`config.mk`:
```
export PLATFORM = ihp-sg13g2
export DESIGN_NAME = ws2812b_rx_64
export DESIGN_NICKNAME = d
export VERILOG_FILES = /design/src/rtl/ws2812b_rx_64_pkg.sv /design/src/rtl/ws2812b_pulse_meter.sv /design/src/rtl/ws2812b_rx_64.sv
export SDC_FILE = /design/constraint.sdc
export NUM_CORES = 1
export LEC_CHECK = 0
export BUFFER_PORTS_ARGS = -buffer_cell sg13g2_buf_2
export CAP_MARGIN = 25
export CORE_AREA = 20 20 223 226
export CTS_CLUSTER_SIZE = 6
export DETAILED_ROUTE_END_ITERATION = 16
export DIE_AREA = 0 0 243 246
export GPL_TIMING_DRIVEN = 1
export PLACE_DENSITY = 0.46
export SKIP_CTS_REPAIR_TIMING = 1
export SLEW_MARGIN = 20
export SYNTH_ARGS = -nofsm -noshare
export SYNTH_HDL_FRONTEND = slang
export SYNTH_SLANG_ARGS = --single-unit
```
`constraint.sdc`:
```
create_clock -name clk -period 1.3 [get_ports clk]
set_clock_uncertainty 0.05 [all_clocks]
set_input_delay 0.26 -clock clk [delete_from_list [all_inputs] [get_ports clk]]
set_output_delay 0.26 -clock clk [all_outputs]
set_load 0.01 [all_outputs]
```
`src/rtl/ws2812b_rx_64_pkg.sv`:
```
// Shared definitions for the 64-LED WS2812B link: receiver FSM encoding,
// default pulse-timing limits (in 50 MHz clock cycles) and frame geometry.
// The transmitter model uses the same constants, so both ends agree on them.
package ws2812b_rx_64_pkg;

    // Receiver states: SYNC waits for a clean latch gap, IDLE waits for the
    // first bit of a frame, HIGH measures a pulse, LOW measures the gap after it.
    typedef enum logic [1:0] {
        ST_SYNC = 2'd0,
        ST_IDLE = 2'd1,
        ST_HIGH = 2'd2,
        ST_LOW  = 2'd3
    } rx_state_t;

    // Longest high pulse still read as a 0 bit.
    localparam int T0H_MAX_DEF = 30;
    // Longest high pulse still read as a 1 bit; anything longer is a fault.
    localparam int T1H_MAX_DEF = 55;
    // High pulses shorter than this are line glitches.
    localparam int TH_MIN_DEF  = 8;
    // Low time that closes a frame (50 us at 50 MHz).
    localparam int TLATCH_DEF  = 2500;
    // Pixels per frame and bits per pixel (G7..G0, R7..R0, B7..B0).
    localparam int NLED_DEF    = 64;
    localparam int PIXEL_BITS  = 24;
    // Width of the pulse and gap measurement counters.
    localparam int WIDTH_BITS  = 16;

    // Counter increment that sticks at all-ones instead of wrapping, so a
    // line stuck in one level can never alias back to a short pulse.
    function automatic logic [WIDTH_BITS-1:0] sat_inc(input logic [WIDTH_BITS-1:0] value);
        return (value == {WIDTH_BITS{1'b1}}) ? value : value + 1'b1;
    endfunction

endpackage

```
`src/rtl/ws2812b_pulse_meter.sv`:
```
// Front end of the WS2812B receiver: brings the asynchronous serial line into
// the clock domain, flags its edges, and measures how long it stays high and
// how long it stays low. The low counter is steered by the FSM so that a
// rejected glitch does not throw away the low time already accumulated.
module ws2812b_pulse_meter
    import ws2812b_rx_64_pkg::*;
(
    input  logic                  clk,
    input  logic                  rst_n,
    input  logic                  din,
    input  logic                  low_clr,
    output logic                  level,
    output logic                  rise,
    output logic                  fall,
    output logic [WIDTH_BITS-1:0] high_cnt,
    output logic [WIDTH_BITS-1:0] low_cnt
);

    logic [1:0]            sync_reg;
    logic                  prev_reg;
    logic [WIDTH_BITS-1:0] high_cnt_reg;
    logic [WIDTH_BITS-1:0] low_cnt_reg;

    // Two-flop synchronizer plus a one-cycle delayed copy for edge detection.
    always_ff @(posedge clk or negedge rst_n) begin
        if (!rst_n) begin
            sync_reg <= 2'b00;
            prev_reg <= 1'b0;
        end else begin
            sync_reg <= {sync_reg[0], din};
            prev_reg <= sync_reg[1];
        end
    end

    assign level = sync_reg[1];
    assign rise  = level & ~prev_reg;
    assign fall  = ~level & prev_reg;

    // High width: restarts at 1 on a rising edge and holds its value while
    // the line is low, so the FSM reads the finished width in the fall cycle.
    always_ff @(posedge clk or negedge rst_n) begin
        if (!rst_n) begin
            high_cnt_reg <= '0;
        end else if (level) begin
            high_cnt_reg <= rise ? WIDTH_BITS'(1) : sat_inc(high_cnt_reg);
        end
    end

    // Low width: counts low cycles and freezes during high cycles. The FSM
    // restarts it (to 1 in a low cycle, 0 in a high cycle) when a pulse is
    // accepted or while it is resynchronising.
    always_ff @(posedge clk or negedge rst_n) begin
        if (!rst_n) begin
            low_cnt_reg <= '0;
        end else if (low_clr) begin
            low_cnt_reg <= level ? '0 : WIDTH_BITS'(1);
        end else if (!level) begin
            low_cnt_reg <= sat_inc(low_cnt_reg);
        end
    end

    assign high_cnt = high_cnt_reg;
    assign low_cnt  = low_cnt_reg;

endmodule

```
`src/rtl/ws2812b_rx_64.sv`:
```
// WS2812B receiver for frames of up to NLED pixels. Decodes high-pulse widths
// into bits, assembles 24-bit pixels (first received bit in pixel_data[0]),
// and reports pixel strobes, frame completion on the latch gap, and faults.
module ws2812b_rx_64
    import ws2812b_rx_64_pkg::*;
#(
    parameter int T0H_MAX = T0H_MAX_DEF,
    parameter int T1H_MAX = T1H_MAX_DEF,
    parameter int TH_MIN  = TH_MIN_DEF,
    parameter int TLATCH  = TLATCH_DEF,
    parameter int NLED    = NLED_DEF
)
(
    input  logic                  clk,
    input  logic                  rst_n,
    input  logic                  din,
    output logic [0:PIXEL_BITS-1] pixel_data,
    output logic [5:0]            pixel_index,
    output logic                  pixel_valid,
    output logic                  frame_done,
    output logic [6:0]            pixel_count,
    output logic                  error
);

    localparam logic [WIDTH_BITS-1:0] T0H_LIM    = WIDTH_BITS'(T0H_MAX);
    localparam logic [WIDTH_BITS-1:0] T1H_LIM    = WIDTH_BITS'(T1H_MAX);
    localparam logic [WIDTH_BITS-1:0] TH_MIN_LIM = WIDTH_BITS'(TH_MIN);
    localparam logic [WIDTH_BITS-1:0] TLATCH_LIM = WIDTH_BITS'(TLATCH);
    localparam logic [6:0]            NLED_LIM   = 7'(NLED);
    localparam logic [4:0]            LAST_BIT   = 5'(PIXEL_BITS - 1);

    // Pulse measurement front end.
    logic                  level;
    logic                  rise;
    logic                  fall;
    logic                  low_clr;
    logic [WIDTH_BITS-1:0] high_cnt;
    logic [WIDTH_BITS-1:0] low_cnt;

    // FSM state and frame bookkeeping.
    rx_state_t             state_reg;
    logic                  from_low_reg;
    logic [4:0]            bit_cnt_reg;
    logic [6:0]            pix_cnt_reg;
    logic [0:PIXEL_BITS-1] shift_reg;

    // Registered outputs.
    logic [0:PIXEL_BITS-1] pixel_data_reg;
    logic [5:0]            pixel_index_reg;
    logic                  pixel_valid_reg;
    logic                  frame_done_reg;
    logic [6:0]            pixel_count_reg;
    logic                  error_reg;

    // Decode helpers for the pulse that ends in the current cycle.
    logic                  pulse_glitch;
    logic                  pulse_too_long;
    logic                  bit_value;
    logic [0:PIXEL_BITS-1] shift_next;
    logic                  latch_gap;
    logic [6:0]            pix_cnt_inc;
    logic [6:0]            pix_cnt_clamped;

    ws2812b_pulse_meter u_meter (
        .clk      (clk),
        .rst_n    (rst_n),
        .din      (din),
        .low_clr  (low_clr),
        .level    (level),
        .rise     (rise),
        .fall     (fall),
        .high_cnt (high_cnt),
        .low_cnt  (low_cnt)
    );

    assign pulse_glitch    = (high_cnt < TH_MIN_LIM);
    assign pulse_too_long  = (high_cnt > T1H_LIM);
    assign bit_value       = (high_cnt > T0H_LIM);
    assign shift_next      = {shift_reg[1:PIXEL_BITS-1], bit_value};
    assign latch_gap       = (low_cnt >= TLATCH_LIM);
    assign pix_cnt_inc     = (pix_cnt_reg == 7'h7F) ? pix_cnt_reg : pix_cnt_reg + 7'd1;
    assign pix_cnt_clamped = (pix_cnt_reg > NLED_LIM) ? NLED_LIM : pix_cnt_reg;

    // Restart the low-time measurement while resynchronising on a high line,
    // and when a real (non-glitch) pulse ends: its fall cycle is low cycle 1.
    assign low_clr = ((state_reg == ST_SYNC) && level) ||
                     ((state_reg == ST_HIGH) && fall && !pulse_glitch);

    // Receiver FSM: bit decode, pixel assembly, frame close and fault handling.
    // A pixel strobe is issued from HIGH and a frame close from LOW, with the
    // low counter at least 1 in between, so the two strobes always land in
    // different cycles with the pixel first.
    always_ff @(posedge clk or negedge rst_n) begin
        if (!rst_n) begin
            state_reg       <= ST_SYNC;
            from_low_reg    <= 1'b0;
            bit_cnt_reg     <= '0;
            pix_cnt_reg     <= '0;
            shift_reg       <= '0;
            pixel_data_reg  <= '0;
            pixel_index_reg <= '0;
            pixel_valid_reg <= 1'b0;
            frame_done_reg  <= 1'b0;
            pixel_count_reg <= '0;
            error_reg       <= 1'b0;
        end else begin
            pixel_valid_reg <= 1'b0;
            frame_done_reg  <= 1'b0;
            error_reg       <= 1'b0;
            case (state_reg)
                ST_SYNC: begin
                    bit_cnt_reg <= '0;
                    pix_cnt_reg <= '0;
                    if (latch_gap) begin
                        // A rise in the very cycle the gap completes still
                        // starts the first bit.
                        if (rise) begin
                            state_reg    <= ST_HIGH;
                            from_low_reg <= 1'b0;
                        end else begin
                            state_reg <= ST_IDLE;
                        end
                    end
                end
                ST_IDLE: begin
                    bit_cnt_reg <= '0;
                    pix_cnt_reg <= '0;
                    if (rise) begin
                        state_reg    <= ST_HIGH;
                        from_low_reg <= 1'b0;
                    end
                end
                ST_HIGH: begin
                    if (pulse_too_long) begin
                        // Over-long pulse: drop the partial pixel and wait for
                        // a full latch gap before trusting the line again.
                        error_reg   <= 1'b1;
                        state_reg   <= ST_SYNC;
                        bit_cnt_reg <= '0;
                        pix_cnt_reg <= '0;
                    end else if (fall) begin
                        if (pulse_glitch) begin
                            state_reg <= from_low_reg ? ST_LOW : ST_IDLE;
                        end else begin
                            shift_reg <= shift_next;
                            state_reg <= ST_LOW;
                            if (bit_cnt_reg == LAST_BIT) begin
                                bit_cnt_reg <= '0;
                                pix_cnt_reg <= pix_cnt_inc;
                                if (pix_cnt_reg < NLED_LIM) begin
                                    pixel_data_reg  <= shift_next;
                                    pixel_index_reg <= pix_cnt_reg[5:0];
                                    pixel_valid_reg <= 1'b1;
                                end else if (pix_cnt_reg == NLED_LIM) begin
                                    // Only the first excess pixel is flagged.
                                    error_reg <= 1'b1;
                                end
                            end else begin
                                bit_cnt_reg <= bit_cnt_reg + 5'd1;
                            end
                        end
                    end
                end
                ST_LOW: begin
                    if (rise) begin
                        state_reg    <= ST_HIGH;
                        from_low_reg <= 1'b1;
                    end else if (latch_gap) begin
                        frame_done_reg  <= 1'b1;
                        pixel_count_reg <= pix_cnt_clamped;
                        error_reg       <= (bit_cnt_reg != 5'd0);
                        bit_cnt_reg     <= '0;
                        pix_cnt_reg     <= '0;
                        state_reg       <= ST_IDLE;
                    end
                end
                default: begin
                    state_reg <= ST_SYNC;
                end
            endcase
        end
    end

    assign pixel_data  = pixel_data_reg;
    assign pixel_index = pixel_index_reg;
    assign pixel_valid = pixel_valid_reg;
    assign frame_done  = frame_done_reg;
    assign pixel_count = pixel_count_reg;
    assign error       = error_reg;

endmodule

```
`ihp-sg13g2_excerpts/config.mk`:
```
# From ihp-sg13g2/config.mk (excerpt)
# A value set with ?= is a default, which the design's own settings replace.
export DONT_USE_CELLS += \
sg13g2_lgcp_1 \
sg13g2_sighold \
sg13g2_slgcp_1 \
sg13g2_dfrbp_2
export IO_PLACER_V ?= Metal2
export IO_PLACER_H ?= Metal3
export MIN_ROUTING_LAYER    ?= Metal2
export MAX_ROUTING_LAYER    ?= Metal5
```
`ihp-sg13g2_excerpts/tech.lef`:
```
# From ihp-sg13g2/lef/sg13g2_tech.lef (excerpt)
LAYER Metal1
  TYPE ROUTING ;
  DIRECTION HORIZONTAL ;
  PITCH 0.42 ;
  WIDTH 0.16 ;
END Metal1
LAYER Metal2
  TYPE ROUTING ;
  DIRECTION VERTICAL ;
  PITCH 0.48 ;
  WIDTH 0.20 ;
END Metal2
LAYER Metal3
  TYPE ROUTING ;
  DIRECTION HORIZONTAL ;
  PITCH 0.42 ;
  WIDTH 0.20 ;
END Metal3
LAYER Metal4
  TYPE ROUTING ;
  DIRECTION VERTICAL ;
  PITCH 0.48 ;
  WIDTH 0.20 ;
END Metal4
LAYER Metal5
  TYPE ROUTING ;
  DIRECTION HORIZONTAL ;
  PITCH 0.42 ;
  WIDTH 0.20 ;
END Metal5
# From ihp-sg13g2/lef/sg13g2_stdcell.lef (excerpt)
SITE CoreSite
  CLASS CORE ;
  SIZE 0.48 BY 3.78 ;
END CoreSite
```
`ihp-sg13g2_excerpts/setRC.tcl`:
```
# From ihp-sg13g2/setRC.tcl (excerpt)
# kohm/um and pF/um, for estimates until the routed wires are extracted.
set_layer_rc -layer Metal2 -resistance 2.53519E-03 -capacitance 1.69121E-04
set_layer_rc -layer Metal3 -resistance 1.54329E-03 -capacitance 1.82832E-04
set_layer_rc -layer Metal4 -resistance 6.31424E-04 -capacitance 1.66454E-04
set_layer_rc -layer Metal5 -resistance 6.84051E-04 -capacitance 8.57431E-05
set_wire_rc -signal -resistance 2.07259E-03 -capacitance 1.73072E-04
set_wire_rc -clock -resistance 2.48603E-03 -capacitance 1.44812E-04
```
`ihp-sg13g2_excerpts/cells.lib`:
```
/* Excerpt of the cell library that the flow read, with its values unchanged. It holds, for a
   selection of cell families, the type with the most instances after synthesis of run 1. Some cells
   of the worst setup path after synthesis of run 1 are included. Delay tables are given for some
   arcs of that path. Of an arc's conditions, only those that set its delay on the path are kept.
   The other tables are samples, cut to their first index points. Everything else is left out. */
/* ihp-sg13g2/lib/sg13g2_stdcell_typ_1p20V_25C.lib */
library (sg13g2_stdcell_typ_1p20V_25C) {
  delay_model : table_lookup;
  capacitive_load_unit (1,pf);
  leakage_power_unit : "1pW";
  time_unit : "1ns";
  voltage_unit : "1V";
  nom_temperature : 25;
  nom_voltage : 1.2;
  operating_conditions (sg13g2_stdcell_typ_1p20V_25C) {
    process : 1;
    temperature : 25;
    voltage : 1.2;
  }
  lu_table_template (TIMING_DELAY_7x7ds1) {
    variable_1 : input_net_transition;
    variable_2 : total_output_net_capacitance;
  }
  power_lut_template (passive_POWER_7x1ds1) {
    variable_1 : input_transition_time;
  }
  cell (sg13g2_a221oi_1) {
    area : 14.5152;
    pin (Y) {
      direction : "output";
      function : "!((A1*A2)+(B1*B2)+C1)";
      max_capacitance : 0.3;
      timing () {
        related_pin : "A2";
        timing_sense : negative_unate;
        timing_type : combinational;
        when : "(A1 * !B1 * !B2 * !C1)";
        cell_fall (TIMING_DELAY_7x7ds1) {
          index_1 ("0.0186, 0.0966, 0.174, 0.3294, 0.6408, 1.263, 2.5074");
          index_2 ("0.001, 0.0234, 0.039, 0.0648, 0.108, 0.18, 0.3");
          values ( \
            "0.0552026, 0.155315, 0.220844, 0.327872, 0.505909, 0.801355, 1.29329", \
            "0.0883934, 0.192661, 0.25844, 0.365528, 0.543579, 0.839288, 1.33081", \
            "0.112074, 0.226075, 0.293782, 0.401708, 0.579876, 0.87565, 1.36818", \
            "0.147756, 0.282244, 0.356759, 0.470356, 0.651347, 0.947513, 1.43954", \
            "0.198737, 0.371859, 0.460826, 0.589753, 0.785599, 1.09101, 1.58485", \
            "0.266986, 0.505638, 0.619567, 0.780686, 1.01003, 1.34929, 1.86871", \
            "0.356952, 0.690319, 0.850505, 1.06355, 1.35743, 1.76887, 2.35952" \
          );
        }
      }
    }
    pin (A1) {
      direction : "input";
      capacitance : 0.00296655;
    }
    pin (A2) {
      direction : "input";
      capacitance : 0.00300247;
    }
    pin (B1) {
      direction : "input";
      capacitance : 0.00292453;
    }
    pin (B2) {
      direction : "input";
      capacitance : 0.00302059;
    }
    pin (C1) {
      direction : "input";
      capacitance : 0.0028559;
    }
  }
  cell (sg13g2_buf_4) {
    area : 14.5152;
    pin (X) {
      direction : "output";
      function : "A";
      max_capacitance : 1.2;
      timing () {
        related_pin : "A";
        timing_sense : positive_unate;
        timing_type : combinational;
        cell_fall (TIMING_DELAY_7x7ds1) {
          index_1 ("0.0186, 0.0966, 0.174, 0.3294, 0.6408, 1.263, 2.5074");
          index_2 ("0.001, 0.0936, 0.156, 0.2592, 0.432, 0.72, 1.2");
          values ( \
            "0.0624446, 0.126646, 0.162059, 0.219971, 0.3164, 0.47678, 0.744084", \
            "0.0998451, 0.165055, 0.200625, 0.258456, 0.354944, 0.515315, 0.782426", \
            "0.124525, 0.191821, 0.227359, 0.285247, 0.381483, 0.541902, 0.809068", \
            "0.159644, 0.231784, 0.267445, 0.325087, 0.421314, 0.581694, 0.848629", \
            "0.206049, 0.287523, 0.324136, 0.381138, 0.476863, 0.636349, 0.903047", \
            "0.260422, 0.356317, 0.393672, 0.451581, 0.546171, 0.704788, 0.970741", \
            "0.316414, 0.433542, 0.476436, 0.536923, 0.632485, 0.792146, 1.05667" \
          );
        }
      }
    }
    pin (A) {
      direction : "input";
      capacitance : 0.00370215;
    }
  }
  cell (sg13g2_dfrbpq_1) {
    area : 48.9888;
    cell_leakage_power : 510.516;
    pin (Q) {
      direction : "output";
      function : "IQ";
      max_capacitance : 0.3;
    }
    pin (CLK) {
      direction : "input";
      capacitance : 0.00276968;
      internal_power () {
        rise_power (passive_POWER_7x1ds1) {
          index_1 ("0.0186, 0.0966");
          values ( \
            "0.0110468, 0.0106605" \
          );
        }
      }
    }
    pin (D) {
      direction : "input";
      capacitance : 0.00141962;
    }
    pin (RESET_B) {
      direction : "input";
      capacitance : 0.00508666;
    }
    ff (IQ,IQN) {
      clear : "RESET_B'";
      clocked_on : "CLK";
      next_state : "D";
    }
  }
  cell (sg13g2_mux2_1) {
    area : 18.144;
    cell_leakage_power : 246.339;
    pin (X) {
      direction : "output";
      function : "(!S*A0)+(S*A1)";
      max_capacitance : 0.3;
    }
    pin (A0) {
      direction : "input";
      capacitance : 0.00278055;
    }
    pin (A1) {
      direction : "input";
      capacitance : 0.00288461;
    }
    pin (S) {
      direction : "input";
      capacitance : 0.00505031;
    }
  }
  cell (sg13g2_nor2_1) {
    area : 7.2576;
    cell_leakage_power : 82.9235;
    pin (Y) {
      direction : "output";
      function : "!(A+B)";
      max_capacitance : 0.3;
    }
    pin (A) {
      direction : "input";
      capacitance : 0.00304068;
    }
    pin (B) {
      direction : "input";
      capacitance : 0.00291906;
    }
  }
  cell (sg13g2_o21ai_1) {
    area : 9.072;
    cell_leakage_power : 126.64;
    pin (Y) {
      direction : "output";
      function : "!((A1+A2)*B1)";
      max_capacitance : 0.3;
    }
    pin (A1) {
      direction : "input";
      capacitance : 0.00337155;
    }
    pin (A2) {
      direction : "input";
      capacitance : 0.0033406;
    }
    pin (B1) {
      direction : "input";
      capacitance : 0.00320963;
    }
  }
}
```
-- Word-level counts from Yosys, hierarchy flattened
Cells that the tools add are included.
- add/subtract/negate cells: 4
- order comparisons: 6
- equal/unequal tests: 21
- muxes and demuxes: 54
- bitwise gates (word level): 7
- reduce and logical (&&, ||, !) cells: 18
- operators by type and width (cell ; count):
    $mux W16 ; 5
    $mux W7 ; 8
    $add A16 B1 Y16 const B ; 2
    $eq A16 B16 Y1 const B ; 2
    $mux W5 ; 6
    $mux W1 ; 21
    $pmux W7 S3 ; 1
    $mux W2 ; 9
    $ge A16 B12 Y1 const B ; 1
    $gt A16 B5 Y1 const B ; 1
    $gt A16 B6 Y1 const B ; 1
    $lt A16 B4 Y1 const B ; 1
    $pmux W5 S3 ; 1
    $eq A7 B7 Y1 const B ; 2
    $reduce_and A4 Y1 ; 3
    $reduce_and A6 Y1 ; 2
    $ne A2 B2 Y1 const B ; 5
    $ne A3 B3 Y1 const B ; 3
    $pmux W2 S4 ; 1
    $add A7 B1 Y7 const B ; 1
    $gt A7 B7 Y1 const B ; 1
    $lt A7 B7 Y1 const B ; 1
    $ne A2 B1 Y1 const B ; 3
    $ne A3 B2 Y1 const B ; 2
    other kinds (17) ; 27
- flip-flop bits (word level): 113
- bits of input ports: 3
- output and inout bits: 40
- word-level logic and storage cells: 125

-- Longest topological paths before layout
Gate-level depths: netlist of run 1.
- depth in word-level cells: 8
- mapped depth: 9
- mapped depth without buffers: 5

-- Cells and area by module
A second synthesis of run 1 with hierarchy kept.
- cell total of the unflattened synthesis: 498
- area, all modules: 9775.5 sq um
- modules (own cells, without submodules) (module ; instances ; cells each ; area an instance (sq um) ; sequential area each (sq um)):
    ws2812b_rx_64 ; 1 ; 282 ; 6259.3 ; 3821.1
    ws2812b_pulse_meter ; 1 ; 216 ; 3516.2 ; 1714.6

-- Worst setup path before layout of run 1
Ideal clock, no wire load.
- path type: reg2reg
- start point: register u_meter.high_cnt_reg[6], in the netlist u_meter.high_cnt[6]
- end point: register bit_cnt_reg[1]
- setup time: 0.127 ns
- arrival: 1.071 ns
- data required time: 1.123 ns
- setup slack: 0.052 ns
- cell stages (with the launch flop): 9
- path buffers: 3
- period minus slack after synthesis: 1.248 ns
- cell sequence: dfrbpq_1 buf_8 or4_1 nor4_2 a221oi_1 buf_4 nand2b_1 buf_4 o21ai_1
- longest elaborated chain between the ends: 3
- elaborated cells between the ends (all ways): 7
- classes of those cells: 2 x order compare; 2 x eq/ne; 2 x mux; 1 x reduce/logical
- RTL lines (element ; RTL line ; source):
    from (decl) ; ws2812b_pulse_meter.sv:21 ; logic [WIDTH_BITS-1:0] high_cnt_reg;
    from (signal assigned) ; ws2812b_pulse_meter.sv:45 ; high_cnt_reg <= rise ? WIDTH_BITS'(1) : sat_inc(high_cnt_reg);
    $lt A16 B4 Y1 / $gt A16 B6 Y1 (equally long branches) ; ws2812b_rx_64.sv:76, ws2812b_rx_64.sv:77 ;
    $ne A3 B3 Y1 (no source line) / $mux W5 (equally long branches) ; -- ;
    $reduce_and A4 Y1 (no source line) / $pmux W5 S3 (equally long branches) ; -- ;
    to (signal assigned) ; ws2812b_rx_64.sv:159 ; bit_cnt_reg <= bit_cnt_reg + 5'd1;
    to (decl) ; ws2812b_rx_64.sv:43 ; logic [4:0] bit_cnt_reg;
Parallel ways exist; a longest one is shown, timed or not.
A chain may end at the register's enable or synchronous reset.

-- Worst setup path in the final report of run 1
- start point: register u_meter.high_cnt_reg[8], in the netlist u_meter.high_cnt[8]
- end point: register bit_cnt_reg[0]
Same word-level chain as after synthesis.

-- Use of the excerpt's cells after synthesis of run 1
- instances and area (cell type ; count ; total area (sq um)):
    dfrbpq_1 ; 113 ; 5535.7
    mux2_1 ; 66 ; 1197.5
    o21ai_1 ; 35 ; 317.5
    nor2_1 ; 28 ; 203.2
    buf_4 ; 10 ; 145.2
    a221oi_1 ; 3 ; 43.5
    other types (28) ; 256 ; 2721.3
    all cells ; 511 ; 10164.0

-- Worst setup path after synthesis of run 1, arc by arc
Ideal clock, no wire load.
- path type: reg2reg
- clock arrival at the launching flip-flop: 0.0000 ns
- arcs (cell type ; arc ; transitions ; slew at the input (ns) ; fanout ; load (pF) ; arc delay (ns) ; arrival at the output (ns)):
    dfrbpq_1 ; CLK->Q ; rise->fall ; 0.0000 ; 1 ; 0.0084 ; 0.1635 ; 0.1635
    buf_8 ; A->X ; fall->fall ; 0.0358 ; 7 ; 0.0228 ; 0.0789 ; 0.2424
    or4_1 ; B->X ; fall->fall ; 0.0247 ; 3 ; 0.0174 ; 0.2471 ; 0.4895
    nor4_2 ; A->Y ; fall->rise ; 0.0880 ; 1 ; 0.0030 ; 0.1462 ; 0.6357
    a221oi_1 ; A2->Y ; rise->fall ; 0.0935 ; 1 ; 0.0036 ; 0.0989 ; 0.7346
    buf_4 ; A->X ; fall->fall ; 0.0821 ; 6 ; 0.0162 ; 0.1036 ; 0.8382
    nand2b_1 ; A_N->Y ; fall->fall ; 0.0295 ; 1 ; 0.0036 ; 0.0781 ; 0.9162
    buf_4 ; A->X ; fall->fall ; 0.0369 ; 8 ; 0.0248 ; 0.0877 ; 1.0040
    o21ai_1 ; A2->Y ; fall->rise ; 0.0342 ; 1 ; 0.0014 ; 0.0673 ; 1.0712
- arrival: 1.0712 ns
- data required time: 1.1234 ns
- setup slack: 0.0521 ns

==> results of run 1 <==
logic make-up (layout without fill, tap and decap cells):
group,after synthesis,after routing,synth area share [%]
buf+inv,62,267,6.80
simple gates,187,187,18.7
xor+xnor,6,6,0.857
compound gates,77,77,7.44
flops,113,113,54.5
mux,66,66,11.8
worst max-delay path, stage by stage (launching register included):
cell      delay (ns)
dfrbpq_2        0.19
or4_1           0.26
buf_1           0.10
nor2_2          0.10
and2_1          0.19
buf_1           0.13
a21oi_1         0.07
a22oi_1         0.07
per-stage QoR:
stage / TNS, ns / util (%) / hold slack (ns) / instance area, sq um / power (mW)
finish: 0 / 31.9 / 0.111 / 13000 / 10.1
global route: -0.755 / 31.9 / 0.0925 / 13000 / 10.3
CTS: -0.455 / 31.1 / -0.0748 / 12600 / 10.1
detailed placement: -0.746 / 27.2 / 0.139 / 11000 / 4.99
global placement: -0.0440 / 27.2 / 0.138 / 11000 / 4.99
floorplan: 0 / - / 0.134 / 10200 / 4.90
layer usage:
metal / vias to the layer above / share of wire [%]
Metal5: - / 0
Metal2: 1951 / 55
Metal3: 34 / 45
Metal4: 0 / 0.62
Metal1: 2324 / -
cell usage after synthesis, drive strengths merged:
master and instances:
dfrbpq 113, mux2 66, buf 38, o21ai 35, nor2 29, nand3 27, a21oi 24, inv 24
nor3 20, nand2 19, nand4 19, nand2b 11, nor4 11, a22oi 8, and2 8, and4 8
a21o 7, and3 7, nand3b 6, nor2b 6, or2 6, or3 6, xnor2 6, or4 4
a221oi 3
where the power goes:
part	switching [mW]	internal (mW)	total, mW
Clock	1.42	3.67	5.09
Sequential	0.0188	4.75	4.77
Combinational	0.125	0.0727	0.198
worst paths after layout:
path	cells past startpoint	end	from
min	1	pix_cnt_reg[4]	rst_n
max reg2reg	7	bit_cnt_reg[0]	u_meter.high_cnt[8]
min in group clk	0	u_meter.sync_reg[1]	u_meter.sync_reg[0]
min reg2reg	0	u_meter.sync_reg[1]	u_meter.sync_reg[0]
max in group asynchronous	3	pixel_data[18]	rst_n
max	7	bit_cnt_reg[0]	u_meter.high_cnt[8]
area by class of cell:
cell class              instances  area share [%]
clock buffers                  49            11.6
flip-flops and latches        113            42.9
multi-input cells             336            30.9
repair buffers                179            13.0
clock inverters                15           0.630
inverters                      24            1.01
==> qor.csv, run 1 <==
stage,metric,value,unit
status,outcome,"finished, violations left",
status,violations,max-fanout violations,
yosys,synth.distinct_cells,34,
die,core_area,40600,sq um
yosys,ys_seq_area_share,54.5,%
die,dieHeight,246,um
placement,dp.cells,636,
route,viasPerCell,6.02,
worst_setup_path,critPathKind,register to register,
layout,multi_input_area,4000,sq um
global_routing,track_usage,4.14,%
sta,fin_crit_sh,98.9,%
yosys,synth.top_cell.area_share,54.5,%
sta,hold_viol,0,
yosys,ys_warn_count,1,
sta,fin_ws,0.0149,ns
layout,final_common_cell,dfrbpq_1,
die,die-area,59800,sq um
cts,cts_buffer_depth,3,
yosys,ys_ff_latch,113,
placement,numPortBuffers,42,
sta,min_period,1.29,ns
global_routing,grt_util_metal4,0,%
layout,largest_reg_flops,24,
global_routing,grt_pass1_vias,4508,
power_and_ir_drop,power_density,776,nW/um^2
yosys,synth_area_leaders,"dfrbpq_1 (54%), mux2_1 (12%), o21ai_1 (3.1%), buf_8 (2.8%), nand3_1 (2.4%)",
layout,diodes,0,
route,metal2Wirelength,10.3,mm
route,postRouteAntennaNets,0,
worst_setup_path,arrival,1.47,ns
sta,max_freq,778,MHz
global_routing,grt_overflow_total,0,
worst_setup_path,worstPathRequired,1.49,ns
route,wl_metal3,8.36,mm
power_and_ir_drop,ir_drop,11.3,mV
power_and_ir_drop,p_leak,1820,nW
yosys,syn_area_per_cell,19.9,sq um
hold_path,hp-class,input port to asynchronous set/reset pin,
global_routing,grt_max_degree,17,
yosys,netlist.top_cell.by_area,dfrbpq_1,
route,wl,18.8,mm
global_routing,grt_first_pass_wirelength,29.3,mm
sta,drv_slew,0,
layout,final-instance-count-excl-fill,716,
layout,final_cell_mix,"dfrbpq_1 (103), buf_1 (100), mux2_1 (66), buf_2 (59), buf_8 (48)",
global_routing,grt_use_metal2,9.98,%
sta,setup_viol,0,
cts,cts_sinks,113,
route,firstDrtPassIters,4,
global_routing,antenna_found_initial,0,
cts,cts_made_buffers,49,
route,num_vias,4309,
layout,drive_above_1_share,22.6,%
cts,clock_latency,0.37,ns
worst_setup_path,end_kind,register,
layout,seq_area,5550,sq um
route,drc,0,
layout,final_net_count,706,
layout,fillers,2628,
worst_setup_path,cp-start-kind,register,
yosys,syn-num-nets,514,
cts,clk_pin_slew_worst_paths,0.02,ns
sta,relSlewSlack,90.7,%
cts,cts_tree,built,
die,die_w,243,um
cts,h-tree-depth,5,
global_routing,use_metal3,6.87,%
route,wl_per_cell,26.2,um
run,max_cap_violations,0,
die,initial_core_util,25.0,%
sta,drv_fanout,1,
worst_setup_path,cp_max_fo,6,
layout,area.growth.synth_to_final,27.5,%
global_routing,top_usage_layer,Metal2,
sta,worst_pin_slew,0.234,ns
die,nWellTaps,0,
placement,finalWeightedCongestion,0.456,
placement,place_ws,-0.0558,ns
route,drt_iter0_drc,127,
route,wl_metal4,116,um
sta,rsz0062_at_grt,yes,
worst_setup_path,r2r_slack,0.01,ns
yosys,netlist_instances,511,
cts,cts-root-buf,buf_8,
die,rows,53,
placement,dpl.hpwl,13.8,mm
die,num_io_pins,43,
yosys,synthesis.area,10200,sq um
(Power assumes the default switching activity.)
==> inputs of run 2 (changes only) <==
- CAP_MARGIN: 25 -> 20
- PLACE_DENSITY: 0.46 -> unset
==> qor.csv, run 2 (synthesized netlist as in run 1, its figures left out) <==
stage,metric,value,unit,change
route,drc,0,,unchanged
cts,cts_buffer_depth,3,,unchanged
route,metal2Wirelength,9.95,mm,-3.2%
layout,fillers,2612,,-0.61%
route,wl,17.8,mm,-4.9%
sta,relSlewSlack,91.3,%,+0.66 points
cts,cts_tree,built,,
route,drt_iter0_drc,154,,+21%
worst_setup_path,critPathKind,register to register,,
power_and_ir_drop,ir_drop,13.3,mV,+17%
layout,final_cell_mix,"dfrbpq_1 (107), buf_1 (90), mux2_1 (66), buf_2 (60), buf_8 (47)",,
die,nWellTaps,0,,unchanged
worst_setup_path,end_kind,register,,
layout,drive_above_1_share,21.8,%,-0.78 points
route,wl_metal3,7.52,mm,-10%
global_routing,antenna_found_initial,0,,unchanged
sta,rsz0062_at_grt,yes,,
worst_setup_path,reg2reg_depth,6,,-1
route,viasPerCell,6.03,,+0.22%
layout,multi_input_area,3970,sq um,-0.77%
die,core_area,40600,sq um,unchanged
global_routing,grt_overflow_total,0,,unchanged
sta,fin_ws,-0.0100,ns,-0.0249 ns
hold_path,hp-class,input port to asynchronous set/reset pin,,
layout,final-instance-count-excl-fill,705,,-1.5%
worst_setup_path,cp-start-kind,register,,
die,initial_core_util,25.0,%,unchanged
sta,whs,0.112,ns,+0.000427 ns
route,wl_metal4,356,um,+210%
status,violations,"max-fanout violations, negative setup slack",,
worst_setup_path,arrival,1.48,ns,about the same
placement,numPortBuffers,42,,unchanged
layout,fin_area,12800,sq um,-1.1%
worst_setup_path,worstPathRequired,1.47,ns,-0.02 ns
run,max_cap_violations,0,,unchanged
placement,place_area,11000,sq um,about the same
layout,area.growth.synth_to_final,26.1,%,
placement,dp.cells,629,,-1.1%
cts,clk_pin_slew_worst_paths,0.03,ns,about the same
layout,final_common_cell,dfrbpq_1,,
layout,final_core_util,31.6,%,-0.34 points
die,dieHeight,246,um,unchanged
route,num_vias,4252,,-1.3%
placement,dpl.hpwl,12.9,mm,-7.0%
route,wl_per_cell,25.3,um,-3.4%
die,num_io_pins,43,,unchanged
placement,finalWeightedCongestion,0.456,,about the same
layout,final_net_count,695,,-1.6%
layout,largest_reg_flops,24,,unchanged
sta,drv_slew,0,,unchanged
route,postRouteAntennaNets,0,,unchanged
sta,max_freq,763,MHz,-1.9%
layout,diodes,0,,unchanged
die,die-area,59800,sq um,unchanged
sta,drv_fanout,1,,unchanged
cts,h-tree-depth,5,,unchanged
status,outcome,"finished, violations left",,
cts,clock_latency,0.37,ns,about the same
sta,hold_viol,0,,unchanged
sta,min_period,1.31,ns,+0.0249 ns
sta,worst_pin_slew,0.217,ns,-0.0165 ns
power_and_ir_drop,p_leak,1820,nW,+0.42%
global_routing,track_usage,3.98,%,-0.16 points
die,die_w,243,um,unchanged
sta,setup_viol,2,,+2
power_and_ir_drop,power_density,787,nW/um^2,+1.4%
cts,cts-root-buf,buf_8,,
route,firstDrtPassIters,4,,unchanged
cts,cts_sinks,113,,unchanged
cts,cts_made_buffers,49,,unchanged
global_routing,grt_max_degree,17,,unchanged
layout,seq_area,5550,sq um,-0.13%
global_routing,grt_pass1_vias,4384,,-2.8%
sta,fin_crit_sh,101,%,+1.9 points
worst_setup_path,cp_max_fo,4,,-2
die,rows,53,,unchanged
global_routing,grt_first_pass_wirelength,28.1,mm,-3.9%
[run 2: cell count changes in the layout (fill, tap and decap cells not counted), moves of 2 or more]
cell      delta
and3_1       -2
nor2_1       +2
buf_1       -10
nor3_2       -2
nor3_1       +2
and3_2       +2
nor2_2       -2
dfrbpq_2     -4
dfrbpq_1     +4
[run 2: worst paths after layout]
check | from | to | slack (ns)
worst max-delay path | u_meter.high_cnt[12] | state_reg[0] | -0.01
worst min-delay path | rst_n | pixel_count[5] | 0.11
worst max register to register | u_meter.high_cnt[12] | state_reg[0] | -0.01
worst min register to register | u_meter.sync_reg[0] | u_meter.sync_reg[1] | 0.14
max in group asynchronous | rst_n | pixel_data[3] | 0.58
min in group clk | u_meter.sync_reg[0] | u_meter.sync_reg[1] | 0.14
[run 2: cell type report]
type | instances | area share [%]
sequential | 113 | 43.3
multi-input combinational | 336 | 30.9
timing repair buffer | 168 | 12.4
clock inverter | 15 | 0.637
clock buffer | 49 | 11.7
inverter | 24 | 1.02
[run 2: through the flow]
step                TNS, ns  setup slack [ns]  power, mW
global placement    -0.0102          -0.00256       4.99
floorplan                 0            0.0521       4.90
global route          -1.53           -0.0675       10.4
CTS                  -0.508           -0.0451       10.1
finish              -0.0102           -0.0100       10.1
detailed placement   -0.386           -0.0461       4.99
[run 2: where the power goes]
| group | switching, mW | internal, mW |
|---|---|---|
| logic | 0.123 | 0.0756 |
| clock network | 1.45 | 3.67 |
| registers | 0.0206 | 4.75 |
| total | 1.59 | 8.50 |
[run 2: per-layer routing]
layer   global-route usage (%)  share of wire, %
Metal2                    10.1                56
Metal3                    6.21                42
Metal4                       0               2.0
Metal5                       0                 0
[run 2: worst max-delay path, stage by stage, from the launching register on]
cell	delay (ns)
dfrbpq_1	0.19
or4_1	0.25
buf_1	0.09
nor4_2	0.20
nand2_2	0.13
mux2_1	0.14
a221oi_1	0.12
==> inputs of run 3 (changes only) <==
- CORE_AREA: 20 20 223 226 -> 20 20 282 181
- DIE_AREA: 0 0 243 246 -> 0 0 302 201
==> qor.csv, run 3 (synthesized netlist as in run 1, its figures left out) <==
stage,metric,value,unit,change
sta,fin_ws,-0.0681,ns,-0.0581 ns
die,die_w,302,um,+24%
die,rows,41,,-23%
cts,h-tree-depth,5,,unchanged
sta,drv_slew,0,,unchanged
sta,fin_crit_sh,105,%,+4.5 points
die,core_area,40500,sq um,about the same
worst_setup_path,worstPathRequired,1.49,ns,+0.02 ns
cts,cts-root-buf,buf_8,,
run,max_cap_violations,0,,unchanged
placement,finalWeightedCongestion,0.489,,+7.3%
sta,min_period,1.37,ns,+0.0581 ns
power_and_ir_drop,ir_drop,12.8,mV,-3.3%
worst_setup_path,end_kind,register,,
power_and_ir_drop,p_leak,1820,nW,about the same
route,viasPerCell,6.16,,+2.2%
power_and_ir_drop,power_density,781,nW/um^2,-0.79%
route,wl_per_cell,27.1,um,+7.0%
sta,setup_viol,14,,+12
layout,final_net_count,702,,+1.0%
global_routing,grt_max_degree,17,,unchanged
layout,fillers,2575,,-1.4%
sta,worst_pin_slew,0.244,ns,+0.0272 ns
worst_setup_path,cp_slowest_cell,or4_1,,
sta,relSlewSlack,90.3,%,-1.1 points
global_routing,track_usage,4.29,%,+0.31 points
sta,hold_viol,0,,unchanged
sta,final.setup.tns,-0.703,ns,-0.693 ns
global_routing,grt_pass1_vias,4724,,+7.8%
layout,final_common_cell,dfrbpq_1,,
layout,area.growth.synth_to_final,27.0,%,
layout,fin_area,12900,sq um,+0.71%
worst_setup_path,slowest_delay,0.27,ns,+0.02 ns
status,violations,"max-fanout violations, negative setup slack",,
die,nWellTaps,0,,unchanged
layout,seq_area,5540,sq um,about the same
cts,cts_made_buffers,49,,unchanged
route,num_vias,4388,,+3.2%
route,wl_metal4,173,um,-51%
placement,numPortBuffers,42,,unchanged
cts,clock_latency,0.37,ns,about the same
layout,drive_above_1_share,23.6,%,+1.8 points
layout,multi_input_area,4000,sq um,+0.91%
cts,cts_buffer_depth,3,,unchanged
worst_setup_path,cp-start-kind,register,,
route,firstDrtPassIters,4,,unchanged
layout,largest_reg_flops,24,,unchanged
die,initial_core_util,25.1,%,about the same
hold_path,hp-class,input port to asynchronous set/reset pin,,
cts,cts_tree,built,,
global_routing,antenna_found_initial,0,,unchanged
cts,clk_pin_slew_worst_paths,0.02,ns,about the same
worst_setup_path,arrival,1.56,ns,+0.08 ns
layout,final_core_util,31.8,%,+0.25 points
sta,drv_fanout,1,,unchanged
placement,dpl.hpwl,14.0,mm,+8.7%
worst_setup_path,cp_max_fo,8,,+4
route,metal2Wirelength,8.40,mm,-16%
cts,cts_sinks,113,,unchanged
layout,diodes,0,,unchanged
route,drt_iter0_drc,165,,+7.1%
route,drc,0,,unchanged
die,die-area,60700,sq um,+1.5%
sta,rsz0062_at_grt,yes,,
layout,final_cell_mix,"dfrbpq_1 (108), buf_1 (87), buf_2 (69), mux2_1 (66), buf_8 (45)",,
die,num_io_pins,43,,unchanged
route,postRouteAntennaNets,0,,unchanged
worst_setup_path,critPathKind,register to register,,
placement,place_area,11000,sq um,+0.16%
worst_setup_path,crit_chain,buf_2 > or4_1 > nor4_2 > a221oi_1 > nand2b_1 > buf_4 > o21ai_1,,
route,wl,19.3,mm,+8.1%
global_routing,grt_overflow_total,0,,unchanged
global_routing,grt_first_pass_wirelength,30.2,mm,+7.3%
sta,max_freq,731,MHz,-4.2%
route,wl_metal3,10.7,mm,+42%
die,dieHeight,201,um,-18%
status,outcome,"finished, violations left",,
==> run 3: changes by cell type in the layout (fill, tap and decap cells not counted), sizes merged <==
cell,change
buf,+7
==> run 3: layout make-up <==
type | count | share of cell area [%]
flip-flops and latches | 113 | 43.0
multi-input cells | 336 | 31.0
repair buffers | 175 | 12.7
clock buffers | 49 | 11.7
inverters | 24 | 1.01
clock inverters | 15 | 0.633
==> run 3: metrics by stage <==
step	hold slack (ns)	instances	power, mW	worst slack [ns]
final	0.0924	712	10.1	-0.0681
after floorplan	0.134	511	4.90	0.0521
after CTS	-0.0868	693	10.1	-0.0448
after detailed placement	0.137	629	4.99	-0.0622
after global placement	0.137	629	4.99	-0.0277
after global routing	0.0929	712	10.4	-0.142
==> run 3: path summary, 6_finish.rpt <==
| check | to | start | slack [ns] | depth (start not counted) |
|---|---|---|---|---|
| max | bit_cnt_reg[1] | u_meter.high_cnt[11] | -0.07 | 7 |
| max reg2reg | bit_cnt_reg[1] | u_meter.high_cnt[11] | -0.07 | 7 |
| min reg2reg | u_meter.sync_reg[1] | u_meter.sync_reg[0] | 0.14 | 0 |
| max in group asynchronous | u_meter.high_cnt[15] | rst_n | 0.68 | 3 |
| min | u_meter.low_cnt[0] | rst_n | 0.09 | 1 |
| min in group clk | u_meter.sync_reg[1] | u_meter.sync_reg[0] | 0.14 | 0 |
==> run 3: critical path, delay by kind of cell, from the launching register on <==
kind	cells	cell delay (ns)
simple gates	3	0.55
flops	1	0.18
buf+inv	2	0.20
compound gates	2	0.26
==> run 3: report_power, final <==
part	internal (mW)	total, mW	switching, mW
sequential	4.75	4.76	0.0186
combinational	0.0709	0.197	0.126
clock	3.67	5.12	1.44
==> run 3: layer usage <==
layer   vias to the layer above  share of wire, %  global-route usage (%)
Metal5                        -                 0                       0
Metal3                       57                56                    8.81
Metal1                     2301                 -                       -
Metal4                        0              0.90                       0
Metal2                     2030                44                    8.23
